===== config.mk =====
export PLATFORM = asap7
export DESIGN_NAME = enemy_wave_ctrl
export DESIGN_NICKNAME = d
export VERILOG_FILES = /design/src/rtl/enemy_wave_ctrl.sv
export SDC_FILE = /design/constraint.sdc
export NUM_CORES = 1
export LEC_CHECK = 0
export BUFFER_PORTS_ARGS = -buffer_cell BUFx4_ASAP7_75t_R
export CORE_MARGIN = 1.2
export CORE_UTILIZATION = 51
export CORNER = BC
export CTS_CLUSTER_SIZE = 8
export DETAILED_ROUTE_END_ITERATION = 12
export PLACE_DENSITY = 0.68
export SYNTH_ARGS = -nofsm -noshare
export SYNTH_HDL_FRONTEND = slang
export SYNTH_SLANG_ARGS = --single-unit
export TNS_END_PERCENT = 20

===== constraint.sdc =====
# times in ps, capacitances in fF
create_clock -name clk -period 940 [get_ports clk]
set_clock_uncertainty 20 [all_clocks]
set_input_delay 94 -clock clk [delete_from_list [all_inputs] [get_ports clk]]
set_output_delay 94 -clock clk [all_outputs]
set_load 3 [all_outputs]

===== src/rtl/enemy_wave_ctrl.sv =====
// enemy_wave_ctrl: wave/difficulty scheduler giving spawn permission, move tick and level.
module enemy_wave_ctrl #(
  parameter int N_LEVEL            = 4,
  parameter int KILLS_PER_WAVE     = 16,
  parameter int CW                 = 24,
  parameter int BASE_COOLDOWN      = 9_999_999,
  parameter int COOLDOWN_STEP      = 1_000_000,
  parameter int MIN_COOLDOWN       = 2_000_000,
  parameter int BASE_MOVE_PERIOD   = 1_000_000,
  parameter int MOVE_STEP          = 100_000,
  parameter int MIN_MOVE_PERIOD    = 400_000,
  parameter int INTERMISSION_TICKS = 50_000_000,
  localparam int LW = N_LEVEL > 1 ? $clog2(N_LEVEL) : 1
) (
  input  logic          clk,
  input  logic          reset,
  input  logic          start,
  input  logic          gameover,
  input  logic          killed,
  input  logic          spawned,
  output logic          spawn_allow,
  output logic          move,
  output logic [LW-1:0] level,
  output logic          wave_done,
  output logic          intermission
);
  localparam int KW = $clog2(KILLS_PER_WAVE + 1);
  localparam int BW = INTERMISSION_TICKS > 1 ? $clog2(INTERMISSION_TICKS) : 1;
  typedef enum logic [1:0] {S_IDLE, S_WAVE, S_BREAK} state_t;
  state_t state;
  logic [KW-1:0] kill_cnt, spawns_left;
  logic [CW-1:0] cd_cnt, mv_cnt, cd_dec, mv_dec, cur_cd, cur_mv;
  logic [BW-1:0] br_cnt;
  logic wave_end;
  // Level-scaled periods clamp to their floor instead of underflowing.
  always_comb begin
    cd_dec = CW'(level) * CW'(COOLDOWN_STEP);
    mv_dec = CW'(level) * CW'(MOVE_STEP);
    cur_cd = cd_dec >= CW'(BASE_COOLDOWN - MIN_COOLDOWN) ? CW'(MIN_COOLDOWN) : CW'(BASE_COOLDOWN) - cd_dec;
    cur_mv = mv_dec >= CW'(BASE_MOVE_PERIOD - MIN_MOVE_PERIOD) ? CW'(MIN_MOVE_PERIOD) : CW'(BASE_MOVE_PERIOD) - mv_dec;
  end
  assign spawn_allow  = state == S_WAVE && cd_cnt == cur_cd && spawns_left != '0;
  assign move         = state == S_WAVE && mv_cnt == cur_mv - CW'(1);
  assign intermission = state == S_BREAK;
  assign wave_end     = killed && kill_cnt == KW'(KILLS_PER_WAVE - 1);
  always_ff @(posedge clk or posedge reset) begin
    if (reset) begin
      state       <= S_IDLE;
      level       <= '0;
      kill_cnt    <= '0;
      spawns_left <= '0;
      cd_cnt      <= '0;
      mv_cnt      <= '0;
      br_cnt      <= '0;
      wave_done   <= 1'b0;
    end else begin
      wave_done <= 1'b0;
      case (state)
        S_IDLE: begin
          level       <= '0;
          kill_cnt    <= '0;
          spawns_left <= KW'(KILLS_PER_WAVE);
          cd_cnt      <= '0;
          mv_cnt      <= '0;
          if (start) state <= S_WAVE;
        end
        S_WAVE: begin
          if (gameover) state <= S_IDLE;
          else begin
            cd_cnt      <= spawned ? '0 : cd_cnt < cur_cd ? cd_cnt + 1'b1 : cd_cnt;
            spawns_left <= spawned && spawns_left != '0 ? spawns_left - 1'b1 : spawns_left;
            mv_cnt      <= mv_cnt >= cur_mv - CW'(1) ? '0 : mv_cnt + 1'b1;
            if (killed) kill_cnt <= kill_cnt + 1'b1;
            if (wave_end) begin
              state     <= S_BREAK;
              wave_done <= 1'b1;
              br_cnt    <= '0;
              if (level != LW'(N_LEVEL - 1)) level <= level + 1'b1;
            end
          end
        end
        S_BREAK: begin
          if (gameover) state <= S_IDLE;
          else if (br_cnt == BW'(INTERMISSION_TICKS - 1)) begin
            state       <= S_WAVE;
            kill_cnt    <= '0;
            spawns_left <= KW'(KILLS_PER_WAVE);
            cd_cnt      <= '0;
            mv_cnt      <= '0;
          end else br_cnt <= br_cnt + 1'b1;
        end
        default: state <= S_IDLE;
      endcase
    end
  end
endmodule


# After elaboration in Yosys (flattened, before gate mapping)
# Cells that the tools add are included.
[classes] eq_ne=19 reduce_logical=17 bitwise=0 order_cmp=2 shifts=0 n_mul=2 muxes=37 addsub=9 div=0
[op_table] cell="24-bit 2-to-1 mux" count=7
[op_table] cell="24-bit one-hot mux with 3 select lines" count=2
[op_table] cell="26-bit 2-to-1 mux" count=4
[op_table] cell="26-bit one-hot mux with 2 select lines" count=1
[op_table] cell="24-bit by 1-bit adder with 24-bit output, second input constant" count=2
[op_table] cell="24-bit equality test" count=2
[op_table] cell="5-bit 2-to-1 mux" count=8
[op_table] cell="5-bit one-hot mux with 3 select lines" count=2
[op_table] cell="26-bit by 1-bit adder with 26-bit output, second input constant" count=1
[op_table] cell="26-bit equality test, second input constant" count=1
[op_table] cell="24-bit greater-or-equal comparator" count=1
[op_table] cell="24-bit < comparator" count=1
[op_table] cell="24-bit by 22-bit subtractor with 24-bit output, first input constant" count=1
[op_table] cell="21-bit by 2-bit subtractor with 22-bit output, second input constant" count=1
[op_table] cell="20-bit by 19-bit subtractor with 21-bit output, first input constant" count=1
[op_table] cell="5-bit AND reduction" count=4
[op_table] cell="2-bit by 14-bit multiplier with 16-bit output, second input constant" count=1
[op_table] cell="2-bit 2-to-1 mux" count=8
[op_table] cell="2-bit by 12-bit multiplier with 14-bit output, second input constant" count=1
[op_table] cell="2-bit inequality test, second input constant" count=7
[op_table] cell="4-bit AND reduction" count=2
[op_table] cell="2-bit by 1-bit inequality test with 1-bit output, second input constant" count=3
[op_table] cell="3-bit by 2-bit inequality test with 1-bit output, second input constant" count=2
[op_table] cell="2-bit one-hot mux with 3 select lines" count=1
[op_table] cell="15 further kinds" count=22
[word_totals] latchBits=0 input_bits=6 regBits=89 word_cells=94 n_memories=0 ram_bits=0 romBits=0 out_inout_bits=6

# Depth between registers and ports, before layout
# Gate-level depths: netlist of the first run.
[logic_depth] ltp_word=7 ltp_mapped=11 depth_no_buf=7

# Worst setup path after synthesis of the first run
# Ideal clock, no wire load.
[synth_path] path_kind="flip-flop to output port" startpoint="register level[0]" endpoint="output move" path_stages_with_launch=9 required_ps=826.0 n_path_buf=3 arrival_ps=215.8 slack_ps=610.2 path_cell_list="DFFASRHQNx1 BUFx2 BUFx2 BUFx2 XNOR2x2 OR3x1 OA21x2 OR4x1 AOI211x1"
[synth_between] elab_chain_cells=5
[synth_lines] item="from (decl)" line_no="23" rtl="output logic [LW-1:0] level,"
[synth_lines] item="from (signal assigned)" line_no="78" rtl="if (level != LW'(N_LEVEL - 1)) level <= level + 1'b1;"
[synth_lines] item="2-bit by 12-bit multiplier with 14-bit output" line_no="38" rtl="mv_dec = CW'(level) * CW'(MOVE_STEP);"
[synth_lines] item="20-bit by 19-bit subtractor with 21-bit output" line_no="40" rtl="cur_mv = mv_dec >= CW'(BASE_MOVE_PERIOD - MIN_MOVE_PERIOD) ? CW'(MIN_MOVE_PERIOD) : CW'(BASE_MOVE_PERIOD) - mv ..."
[synth_lines] item="21-bit by 2-bit subtractor with 22-bit output" line_no="43" rtl="assign move = state == S_WAVE && mv_cnt == cur_mv - CW'(1);"
[synth_lines] item="24-bit equality test" line_no="43"
[synth_lines] item="1-bit logical AND" line_no="43"
[synth_lines] item="to (decl)" line_no="22" rtl="output logic move,"
# Every way passes these cells.

# Worst setup path in the final report of the first run
[layout_path] startpoint="register level[0]" endpoint="output spawn_allow"
[layout_between] elab_chain_cells=5
[layout_lines] item="2-bit by 14-bit multiplier with 16-bit output" line_no="37" rtl="cd_dec = CW'(level) * CW'(COOLDOWN_STEP);"
[layout_lines] item="24-bit by 22-bit subtractor with 24-bit output" line_no="39" rtl="cur_cd = cd_dec >= CW'(BASE_COOLDOWN - MIN_COOLDOWN) ? CW'(MIN_COOLDOWN) : CW'(BASE_COOLDOWN) - cd_dec;"
[layout_lines] item="24-bit equality test" line_no="42" rtl="assign spawn_allow = state == S_WAVE && cd_cnt == cur_cd && spawns_left != '0;"
[layout_lines] item="1-bit logical AND (2 in a row)" line_no="42"
[layout_lines] item="to (decl)" line_no="21" rtl="output logic spawn_allow,"
# Every way passes these cells.

==> impl_metrics.tcl, run 1 <==
set metrics [dict create \
    outcome "finished, final reports clean" \
    first_pass_iters 4 \
    gp_congestion 0.569 \
    syn_to_final_growth_pct 6.60 \
    avgViaCountPerCell 7.95 \
    worstSetupEndpointType "primary output" \
    cpLargestDelayFamily "flip-flops" \
    grt_pass1_wl_um 2680 \
    crit_buf_inv 2 \
    cts_buffer_depth 2 \
    yosysMostFrequentCell "DFFASRHQNx1" \
    layoutNonFillerInstCount 776 \
    synth.largest_area_cell "DFFASRHQNx1" \
    diodes 0 \
    htreeDepth 3 \
    hold_viol 0 \
    ys.flop_type "DFFASRHQNx1" \
    vias 6168 \
    r2r_slack_ps 520 \
    dp.cells 760 \
    synth_top_cell_area_share_pct 38.6 \
    setup_viol 0 \
    fin_crit_ps 478 \
    start_util_pct 52.7 \
    postSynthRegisterBits 85 \
    slew_violations 0 \
    grtUsageTotal_pct 8.91 \
    die_y_um 15.2 \
    portBuffers 11 \
    core_area_sq_um 158 \
    min_path_type "reg2reg" \
    cts_hold_buffers 0 \
    insertion_delay_ps 51 \
    setup.worst_path.start "level[0]$_DFFE_PP0P_" \
    cpPeakStageDelay_ps 124 \
    crit_path_end "spawn_allow" \
    drive_gt1_share_pct 22.4 \
    worst_path_max_delay_cell "DFFASRHQNx1" \
    netlist_area_sq_um 83.5 \
    worst_pin_slew_ps 194 \
    cts-buffers-inserted 9 \
    route.detailed.drc 0 \
    irDropWorstVdd_uv 960 \
    cts-resized-gates 0 \
    post-route-period-util_pct 50.8 \
    drt_iter0_markers 220 \
    critical_path_arrival_ps 364 \
    critical_path_depth 6 \
    worstPathCellList "INVx1 > OR5x1 > AO32x1 > OR4x1 > NOR2x1 > BUFx4" \
    cap_violations 0 \
    grt_max_degree 47 \
    r2r.worst_path.cells 7 \
    fp.dieArea_sq_um 231 \
    r2r_start "level[0]$_DFFE_PP0P_" \
    rsz0062_at_grt "no" \
    dp_hpwl_um 1140 \
    required_ps 826 \
    cts_tree "built" \
    wl_per_cell_um 2.13 \
    yosysWarnings 1 \
    wl_um 1650 \
    ys_async_sr_fraction_pct 100 \
    synth_cell_type_count 40 \
    synthTopCellsByArea "DFFASRHQNx1, AO21x1, AND3x1" \
    power_density_nw_per_um2 2750 \
    crit_path_start_kind "register" \
    die_x_um 15.2 \
    path_clk_slew_ps 20 \
    timing.fmax_mhz 2090 \
    synth_commonest_cells "DFFASRHQNx1, INVx1, AO21x1" \
    ios 12 \
    avgSynthCellArea_sq_um 0.135 \
    drtAntennaViolNets 0 \
    leakage_nw 44.2 \
    synth_cells 618 \
    first_global_vias 5492 \
    nFillCells 869 \
    layout.nets 685 \
    postCtsSetupRepairBufs 0 \
    cts-root-buf "BUFx4" \
    rows 46 \
    cp_max_fo 34 \
    r2r-end "mv_cnt[15]$_DFFE_PP0P_" \
    setup_tns_ps 0 \
    cts.sinks 85 \
    grt_overflow 0 \
    seq_area_frac_synth_pct 38.6 \
    path_class "reg2out" \
    slew_headroom_pct 39.5 \
]
## per-layer routing
layer	global-route usage (%)	vias to the layer above	wire, um
M7	0	-	0
M6	0	0	0
M5	2.19	0	28
M4	1.61	28	138
M3	19.2	384	869
M2	20.1	3490	612
M1	-	2266	-
## worst min path at each step
stage                            start                      end  slack (ps)  cells past startpoint
2_1_floorplan  kill_cnt[4]$_DFFE_PP0P_  kill_cnt[4]$_DFFE_PP0P_          17                      1
3_3_place_gp   kill_cnt[4]$_DFFE_PP0P_  kill_cnt[4]$_DFFE_PP0P_          18                      1
3_5_place_dp   kill_cnt[4]$_DFFE_PP0P_  kill_cnt[4]$_DFFE_PP0P_          19                      1
4_1_cts        kill_cnt[4]$_DFFE_PP0P_  kill_cnt[4]$_DFFE_PP0P_          19                      1
5_1_grt        kill_cnt[4]$_DFFE_PP0P_  kill_cnt[4]$_DFFE_PP0P_          20                      1
6_report       kill_cnt[4]$_DFFE_PP0P_  kill_cnt[4]$_DFFE_PP0P_          19                      1
## cell families (layout without fill, tap and decap cells)
family	count (synthesis)	in the layout	synth area share, %
other	1	85	0.0524
DFF	85	85	38.6
AOI/OAI and AO/OA	153	153	21.0
xor gates and xnor gates	23	23	4.42
buffers and inverters	104	86	7.30
and+or+nand+nor	252	252	28.6
## sequential cells by signal (all words and copies together) (netlist names)
name         cells
cd_cnt          24
state            2
wave_done        1
kill_cnt         5
level            2
spawns_left      5
mv_cnt          20
br_cnt          26
## stage by stage
step | setup slack, ps | hold WS (ps) | utilization [%] | power, W | area, sq um
after global placement | 519 | 18.4 | 55.3 | 0.000167 | 87.5
after CTS | 462 | 18.7 | 56.2 | 0.000246 | 89.0
final | 462 | 18.6 | 56.2 | 0.000245 | 89.0
after global routing | 445 | 20.3 | 56.2 | 0.000254 | 89.0
after detailed placement | 519 | 18.6 | 55.3 | 0.000168 | 87.5
after floorplan | 610 | 17.1 | - | 0.000163 | 87.2
## placed cells by master (no fill, tap or decap), types with 9 or more instances in the layout
| cell | netlist | routed |
|---|---|---|
| AOI21x1 | 9 | 9 |
| OR3x1 | 39 | 39 |
| OA211x2 | 20 | 20 |
| INVx1 | 58 | 57 |
| XOR2x2 | 10 | 10 |
| NAND2x1 | 28 | 28 |
| NOR2x1 | 23 | 23 |
| AND2x2 | 32 | 32 |
| AND3x1 | 41 | 41 |
| OR5x1 | 22 | 22 |
| AO21x1 | 44 | 44 |
| TIEHIx1 | 1 | 85 |
| OA21x2 | 22 | 22 |
| OR2x2 | 12 | 12 |
| OR4x1 | 28 | 28 |
| XNOR2x2 | 13 | 13 |
| DFFASRHQNx1 | 85 | 85 |
| BUFx4 | 0 | 20 |
| OAI21x1 | 28 | 28 |
| AND4x1 | 9 | 9 |
| AO32x1 | 10 | 10 |
## layout make-up
| class | instances | area (sq um) | area share [%] |
|---|---|---|---|
| clock buffers | 11 | 1.06 | 1.20 |
| inverters | 58 | 2.55 | 2.87 |
| clock inverters | 5 | 0.423 | 0.475 |
| multi-input cells | 428 | 45.1 | 50.7 |
| tie cells | 85 | 3.72 | 4.18 |
| repair buffers | 12 | 1.21 | 1.36 |
| well taps | 92 | 2.68 | 3.01 |
| flip-flops and latches | 85 | 32.2 | 36.2 |
## power breakdown
part / leakage [nW] / internal, W / switching [W] / total, W
sequential: 8.98 / 0.0000997 / 0.0000144 / 0.000114
combinational: 34.2 / 0.0000220 / 0.0000297 / 0.0000517
clock: 1.08 / 0.0000289 / 0.0000502 / 0.0000791
(Power assumes the default switching activity.)
==> run 2, diff against run 1 <==
--- a/config.mk
+++ b/config.mk
@@ -5,13 +5,14 @@
 export SDC_FILE = /design/constraint.sdc
 export NUM_CORES = 1
 export LEC_CHECK = 0
+export ABC_AREA = 1
 export BUFFER_PORTS_ARGS = -buffer_cell BUFx4_ASAP7_75t_R
 export CORE_MARGIN = 1.2
 export CORE_UTILIZATION = 51
 export CORNER = BC
 export CTS_CLUSTER_SIZE = 8
 export DETAILED_ROUTE_END_ITERATION = 12
-export PLACE_DENSITY = 0.68
+export PLACE_DENSITY = 0.71
 export SYNTH_ARGS = -nofsm -noshare
 export SYNTH_HDL_FRONTEND = slang
 export SYNTH_SLANG_ARGS = --single-unit
==> constraint.sdc (replaced) <==
# times in ps, capacitances in fF
create_clock -name clk -period 390 [get_ports clk]
set_clock_uncertainty 20 [all_clocks]
set_input_delay 39 -clock clk [delete_from_list [all_inputs] [get_ports clk]]
set_output_delay 39 -clock clk [all_outputs]
set_load 3 [all_outputs]
==> run 2 against run 1 <==
Design area rose by 18%. Via count rose by 6.4%. Area after synthesis rose by 16%. Clock power rose to 2.7 times the previous value. Global-route usage fell by 0.66 points. Largest power group is now combinational logic.
==> impl_metrics.tcl, run 2 <==
set metrics [dict create \
    outcome "finished, final reports clean" \
    path_class "reg2out" \
    wl_m2_um 696 \
    min_path_type "in2reg" \
    leakage_nw 57.7 \
    avgSynthCellArea_sq_um 0.127 \
    dr_wl_m4_um 129 \
    yosysMostFrequentCell "INVx1" \
    worstSetupEndpointType "primary output" \
    cts-root-buf "BUFx4" \
    drtAntennaViolNets 0 \
    syn_to_final_growth_pct 8.71 \
    slew_violations 0 \
    dp_hpwl_um 1290 \
    cap_violations 0 \
    fin_ws_ps 30.2 \
    worst_pin_slew_ps 106 \
    grt_use_m2_pct 19.7 \
    reg_top3 "br_cnt: 26 flops, cd_cnt: 24 flops, mv_cnt: 20 flops" \
    timing.fmax_mhz 2780 \
    rows 50 \
    setup_viol 0 \
    path_clk_slew_ps 20 \
    layout.nets 861 \
    use_m3_pct 17.1 \
    cp_max_fo 12 \
    setup_tns_ps 0 \
    most-common-layout-cells "INVx1, NAND2x1, OAI21x1" \
    cts-buffers-inserted 9 \
    vias 6560 \
    fin_crit_ps 360 \
    synth_commonest_cells "INVx1, NAND2x1, OAI21x1" \
    clkPwrFrac_pct 24.0 \
    rsz0062_at_grt "no" \
    fp.dieArea_sq_um 261 \
    htreeDepth 3 \
    seq_area_frac_synth_pct 33.4 \
    wl_m3_um 864 \
    ys_async_sr_fraction_pct 100 \
    cts_tree "built" \
    drive_gt1_share_pct 15.9 \
    insertion_delay_ps 49 \
    top_register "br_cnt" \
    core_area_sq_um 185 \
    seq_power_share_pct 32.6 \
    ys.flop_type "DFFASRHQNx1" \
    portBuffers 11 \
    power_density_nw_per_um2 8520 \
    critical_path_arrival_ps 301 \
    post-route-period-util_pct 92.3 \
    grt_overflow 0 \
    wl_um 1710 \
    grtUsageTotal_pct 8.25 \
    grt_pass1_wl_um 2910 \
    irDropWorstVdd_uv 2500 \
    dpl_cell_area_sq_um 103 \
    ios 12 \
    layout_commonest_cell "INVx1" \
    synth.largest_area_cell "DFFASRHQNx1" \
    multiInputGateArea_sq_um 56.5 \
    diodes 0 \
    postSynthRegisterBits 85 \
    cts.sinks 85 \
    synth_top_cell_area_share_pct 33.4 \
    combPwrFrac_pct 43.4 \
    largest_register_ffs 26 \
    wl_per_cell_um 1.79 \
    synthTopCellsByArea "DFFASRHQNx1, OAI21x1, NAND2x1" \
    gp_congestion 0.576 \
    synth_cells 760 \
    netlist_area_sq_um 96.6 \
    hold_viol 0 \
    grt-busiest-layer "M2" \
    yosysWarnings 1 \
    crit_path_start_kind "register" \
    place_ws_ps 45.8 \
    slew_headroom_pct 66.8 \
    cts_buffer_depth 2 \
    die_x_um 16.2 \
    required_ps 331 \
    route.detailed.drc 0 \
    synth_cell_type_count 36 \
    start_util_pct 52.1 \
    p_switching_w 0.000408 \
    nFillCells 988 \
    avgViaCountPerCell 6.85 \
    switching_share_pct 45.6 \
    regArea_sq_um 32.2 \
    first_global_vias 6312 \
    use_m4_pct 1.64 \
    drt_iter0_markers 145 \
    grt_max_degree 71 \
    first_pass_iters 4 \
    internal_power_w 0.000486 \
    die_y_um 16.2 \
    final_design_area_no_fill_sq_um 105 \
]
-- run 2: cell count changes in the layout (fill, tap and decap cells not counted), moves of 14 or more --
cell	before	now
OR5x1	22	2
NAND3x1	1	19
OAI21x1	28	96
XOR2x2	10	37
INVx1	57	113
AND2x2	32	18
OA211x2	20	1
NOR2x1	23	83
OR4x1	28	8
NAND2x1	28	106
OR3x1	39	1
AOI21x1	9	34
-- run 2: metal layers --
| layer | part of all wire [%] | vias up |
|---|---|---|
| M7 | 0 | - |
| M6 | 0 | 0 |
| M5 | 1.3 | 0 |
| M4 | 7.5 | 26 |
| M3 | 50 | 308 |
| M2 | 41 | 3678 |
| M1 | - | 2548 |
-- run 2: stage by stage --
step / hold WS (ps) / total power (W) / utilization, % / cells
finish: 2.93 / 0.000894 / 56.7 / 958
detailed placement: 18.5 / 0.000685 / 55.6 / 941
floorplan: 16.9 / 0.000660 / - / 844
CTS: 0.995 / 0.000898 / 56.7 / 958
global route: 0.187 / 0.000927 / 56.7 / 958
global placement: 17.8 / 0.000678 / 55.6 / 941
-- run 2: power groups by stage --
stage	logic, W	clock network, W	registers [W]
6_report	0.000388	0.000214	0.000292
4_1_cts	0.000388	0.000218	0.000292
5_1_grt	0.000405	0.000227	0.000294
2_1_floorplan	0.000368	0	0.000291
3_5_place_dp	0.000386	0	0.000299
3_3_place_gp	0.000380	0	0.000298
-- run 2: cell families after synthesis --
logic type / Yosys count / synth area share, %
AOI/OAI and AO/OA: 194 / 22.2
xor gates and xnor gates: 42 / 6.99
adders and majority gates: 4 / 0.544
buffers and inverters: 142 / 8.08
DFF: 85 / 33.4
other: 1 / 0.0453
and+or+nand+nor: 292 / 28.8
-- run 2: what timing repair did --
item / in CTS / in global routing
hold endpoints to repair: 17 / 0
gates resized for setup: 0 / 0
hold buffers: 3 / 0
setup buffers: 0 / 0
-- run 2: area by class of cell --
type                    instances  area share, %
tie cells                      85           3.54
well taps                     100           2.78
inverters                     118           5.03
multi-input cells             532           53.8
repair buffers                 24           2.33
clock buffers                  12           1.43
flip-flops and latches         85           30.7
clock inverters                 2          0.375
-- run 2: worst max-delay path, cell delays in order, from the launching register on --
cell and delay (ps):
DFFASRHQNx1 78, BUFx3 36, XNOR2x2 30, NAND2x1 9
NOR2x1 11, NAND2x1 22, NOR3x1 21, AND5x1 22
BUFx4 20
-- run 2: final timing paths --
check / from / end / slack, ps / cells after the start
max: level[1]$_DFFE_PP0P_ / spawn_allow / 30 / 8
min: gameover / kill_cnt[2]$_DFFE_PP0P_ / 3 / 4
max reg2reg: level[1]$_DFFE_PP0P_ / cd_cnt[18]$_DFFE_PP0P_ / 39 / 12
min reg2reg: kill_cnt[2]$_DFFE_PP0P_ / kill_cnt[2]$_DFFE_PP0P_ / 19 / 1
max in group asynchronous: reset / cd_cnt[16]$_DFFE_PP0P_ / 270 / 5
min in group asynchronous: reset / br_cnt[4]$_DFFE_PP0P_ / 7 / 4
==> run 3, diff against run 2 <==
--- a/config.mk
+++ b/config.mk
@@ -12,7 +12,7 @@
 export CORNER = BC
 export CTS_CLUSTER_SIZE = 8
 export DETAILED_ROUTE_END_ITERATION = 12
-export PLACE_DENSITY = 0.71
+export PLACE_DENSITY = 0.68
 export SYNTH_ARGS = -nofsm -noshare
 export SYNTH_HDL_FRONTEND = slang
 export SYNTH_SLANG_ARGS = --single-unit
==> constraint.sdc (replaced) <==
# times in ps, capacitances in fF
create_clock -name clk -period 400 [get_ports clk]
set_clock_uncertainty 20 [all_clocks]
set_input_delay 40 -clock clk [delete_from_list [all_inputs] [get_ports clk]]
set_output_delay 40 -clock clk [all_outputs]
set_load 3 [all_outputs]
==> run 3 against run 2 <==
The flow now finishes with violations (negative hold slack). Final cell count is 0.10% lower. Via count hardly changed. Routed wire length is 0.12% higher. Power is 0.37% higher. Non-clock buffer count is 3 lower. Clock power is 9.8% higher. Core utilization is 0.094 points lower. Critical path type unchanged. Critical endpoint unchanged. Largest cell class unchanged.
==> impl_metrics.tcl, run 3 (same netlist as run 2, synthesis figures left out) <==
set metrics [dict create \
    p_switching_w 0.000409 \
    portBuffers 11 \
    slew_violations 0 \
    irDropWorstVdd_uv 3260 \
    cpPeakStageDelay_ps 82 \
    dp_hpwl_um 1280 \
    switching_share_pct 45.5 \
    die_x_um 16.2 \
    critical_path_arrival_ps 307 \
    worst_path_max_delay_cell "DFFASRHQNx1" \
    diodes 0 \
    violations "negative hold slack" \
    cts-buffers-inserted 9 \
    grt_overflow 0 \
    die_y_um 16.2 \
    seq_power_share_pct 31.8 \
    power_w 0.000898 \
    worst_pin_slew_ps 124 \
    worstPathCellList "BUFx3 > XNOR2x2 > NAND2x1 > NOR2x1 > NAND2x1 > NOR3x1 > AND5x1 > BUFx4" \
    avgViaCountPerCell 6.85 \
    vias 6555 \
    layout_commonest_cell "INVx1" \
    power_density_nw_per_um2 8570 \
    place_ws_ps 51.4 \
    hold_slack_ps -1.51 \
    cp_max_fo 11 \
    leakage_nw 57.7 \
    timing.fmax_mhz 2730 \
    rows 50 \
    min_path_type "in2async" \
    path_clk_slew_ps 21 \
    cap_violations 0 \
    top_register "br_cnt" \
    gp_congestion 0.558 \
    setup_viol 0 \
    wl_m2_um 692 \
    wl_um 1720 \
    most-common-layout-cells "INVx1, NAND2x1, OAI21x1" \
    largest_register_ffs 26 \
    rsz0062_at_grt "no" \
    layout.nets 858 \
    worstSetupEndpointType "primary output" \
    drtAntennaViolNets 0 \
    drive_gt1_share_pct 15.8 \
    grt_pass1_wl_um 2870 \
    dr_wl_m4_um 90 \
    grt_max_degree 86 \
    htreeDepth 3 \
    clkPwrFrac_pct 26.2 \
    first_global_vias 6184 \
    hold_viol 5 \
    wl_per_cell_um 1.79 \
    outcome "finished, violations left" \
    post-route-period-util_pct 91.7 \
    insertion_delay_ps 51 \
    crit_buf_inv 2 \
    slew_headroom_pct 61.2 \
    ios 12 \
    path_class "reg2out" \
    fp.dieArea_sq_um 261 \
    path_common_cell "NAND2x1" \
    reg_top3 "br_cnt: 26 flops, cd_cnt: 24 flops, mv_cnt: 20 flops" \
    internal_power_w 0.000489 \
    wl_m3_um 909 \
    dpl_cell_area_sq_um 103 \
    cpLargestDelayFamily "simple AND/OR/NAND/NOR gates" \
    final_design_area_no_fill_sq_um 105 \
    fin_ws_ps 33.2 \
    cts_tree "built" \
    cts_buffer_depth 2 \
    combPwrFrac_pct 42.0 \
    setup_tns_ps 0 \
    crit_path_start_kind "register" \
    cts-root-buf "BUFx4" \
    route.detailed.drc 0 \
    start_util_pct 52.1 \
    first_pass_iters 4 \
    fin_crit_ps 367 \
    drt_iter0_markers 91 \
    postCtsSetupRepairBufs 0 \
    cts.sinks 85 \
    grtUsageTotal_pct 8.20 \
    syn_to_final_growth_pct 8.53 \
    required_ps 340 \
    core_area_sq_um 185 \
]
[run 3: power by group through the flow]
stage | registers [W] | logic (W) | clock network [W]
floorplan | 0.000284 | 0.000359 | 0
global placement | 0.000292 | 0.000372 | 0
detailed placement | 0.000293 | 0.000378 | 0
CTS | 0.000286 | 0.000379 | 0.000239
global route | 0.000288 | 0.000396 | 0.000247
finish | 0.000286 | 0.000377 | 0.000235
[run 3: worst register-to-register path, stage delays in order (launching register included)]
cell and delay, ps:
DFFASRHQNx1 82, BUFx3 37, XNOR2x2 33, NAND2x1 9, NOR2x1 11, NAND2x1 22, NOR2x1 16, NAND2x1 11
OAI21x1 9, NOR2x1 13, NAND3x1 32, BUFx6f 31, OAI21x1 15
[run 3: timing repair]
action,4_1_cts,5_1_grt
hold buffers,1,0
gates resized for setup,0,0
hold endpoints to repair,2,0
[run 3: final cells by class]
| class | count | area (sq um) |
|---|---|---|
| Fill cell | 994 | 80.4 |
| Multi-Input combinational cell | 532 | 56.5 |
| Sequential cell | 85 | 32.2 |
| Inverter | 118 | 5.28 |
| Tie cell | 85 | 3.72 |
| Tap cell | 100 | 2.92 |
| Timing Repair Buffer | 21 | 2.16 |
| Clock buffer | 12 | 1.62 |
| Clock inverter | 4 | 0.394 |
[run 3: metrics by stage]
step / cells / util [%]
floorplan: 844 / -
global placement: 940 / 55.5
detailed placement: 940 / 55.5
CTS: 957 / 56.6
global route: 957 / 56.6
finish: 957 / 56.6
[run 3: path summary, 6_finish.rpt]
kind	cells past startpoint	endpoint	startpoint	slack, ps
min in group clk	4	kill_cnt[1]$_DFFE_PP0P_	gameover	5
max in group asynchronous	3	mv_cnt[12]$_DFFE_PP0P_	reset	322
setup reg to reg	12	cd_cnt[1]$_DFFE_PP0P_	level[1]$_DFFE_PP0P_	46
hold / removal	3	br_cnt[15]$_DFFE_PP0P_	reset	-2
hold reg to reg	1	spawns_left[4]$_DFFE_PP0P_	spawns_left[4]$_DFFE_PP0P_	18
setup / recovery	8	spawn_allow	level[1]$_DFFE_PP0P_	33
[run 3: per-layer routing]
| layer | global-route usage (%) | vias to the layer above | share of wire, % |
|---|---|---|---|
| M7 | 0 | - | 0 |
| M2 | 19.2 | 3751 | 40 |
| M3 | 17.6 | 239 | 53 |
| M4 | 1.16 | 22 | 5.2 |
| M1 | - | 2543 | - |
| M6 | 0 | 0 | 0 |
| M5 | 1.78 | 0 | 1.3 |
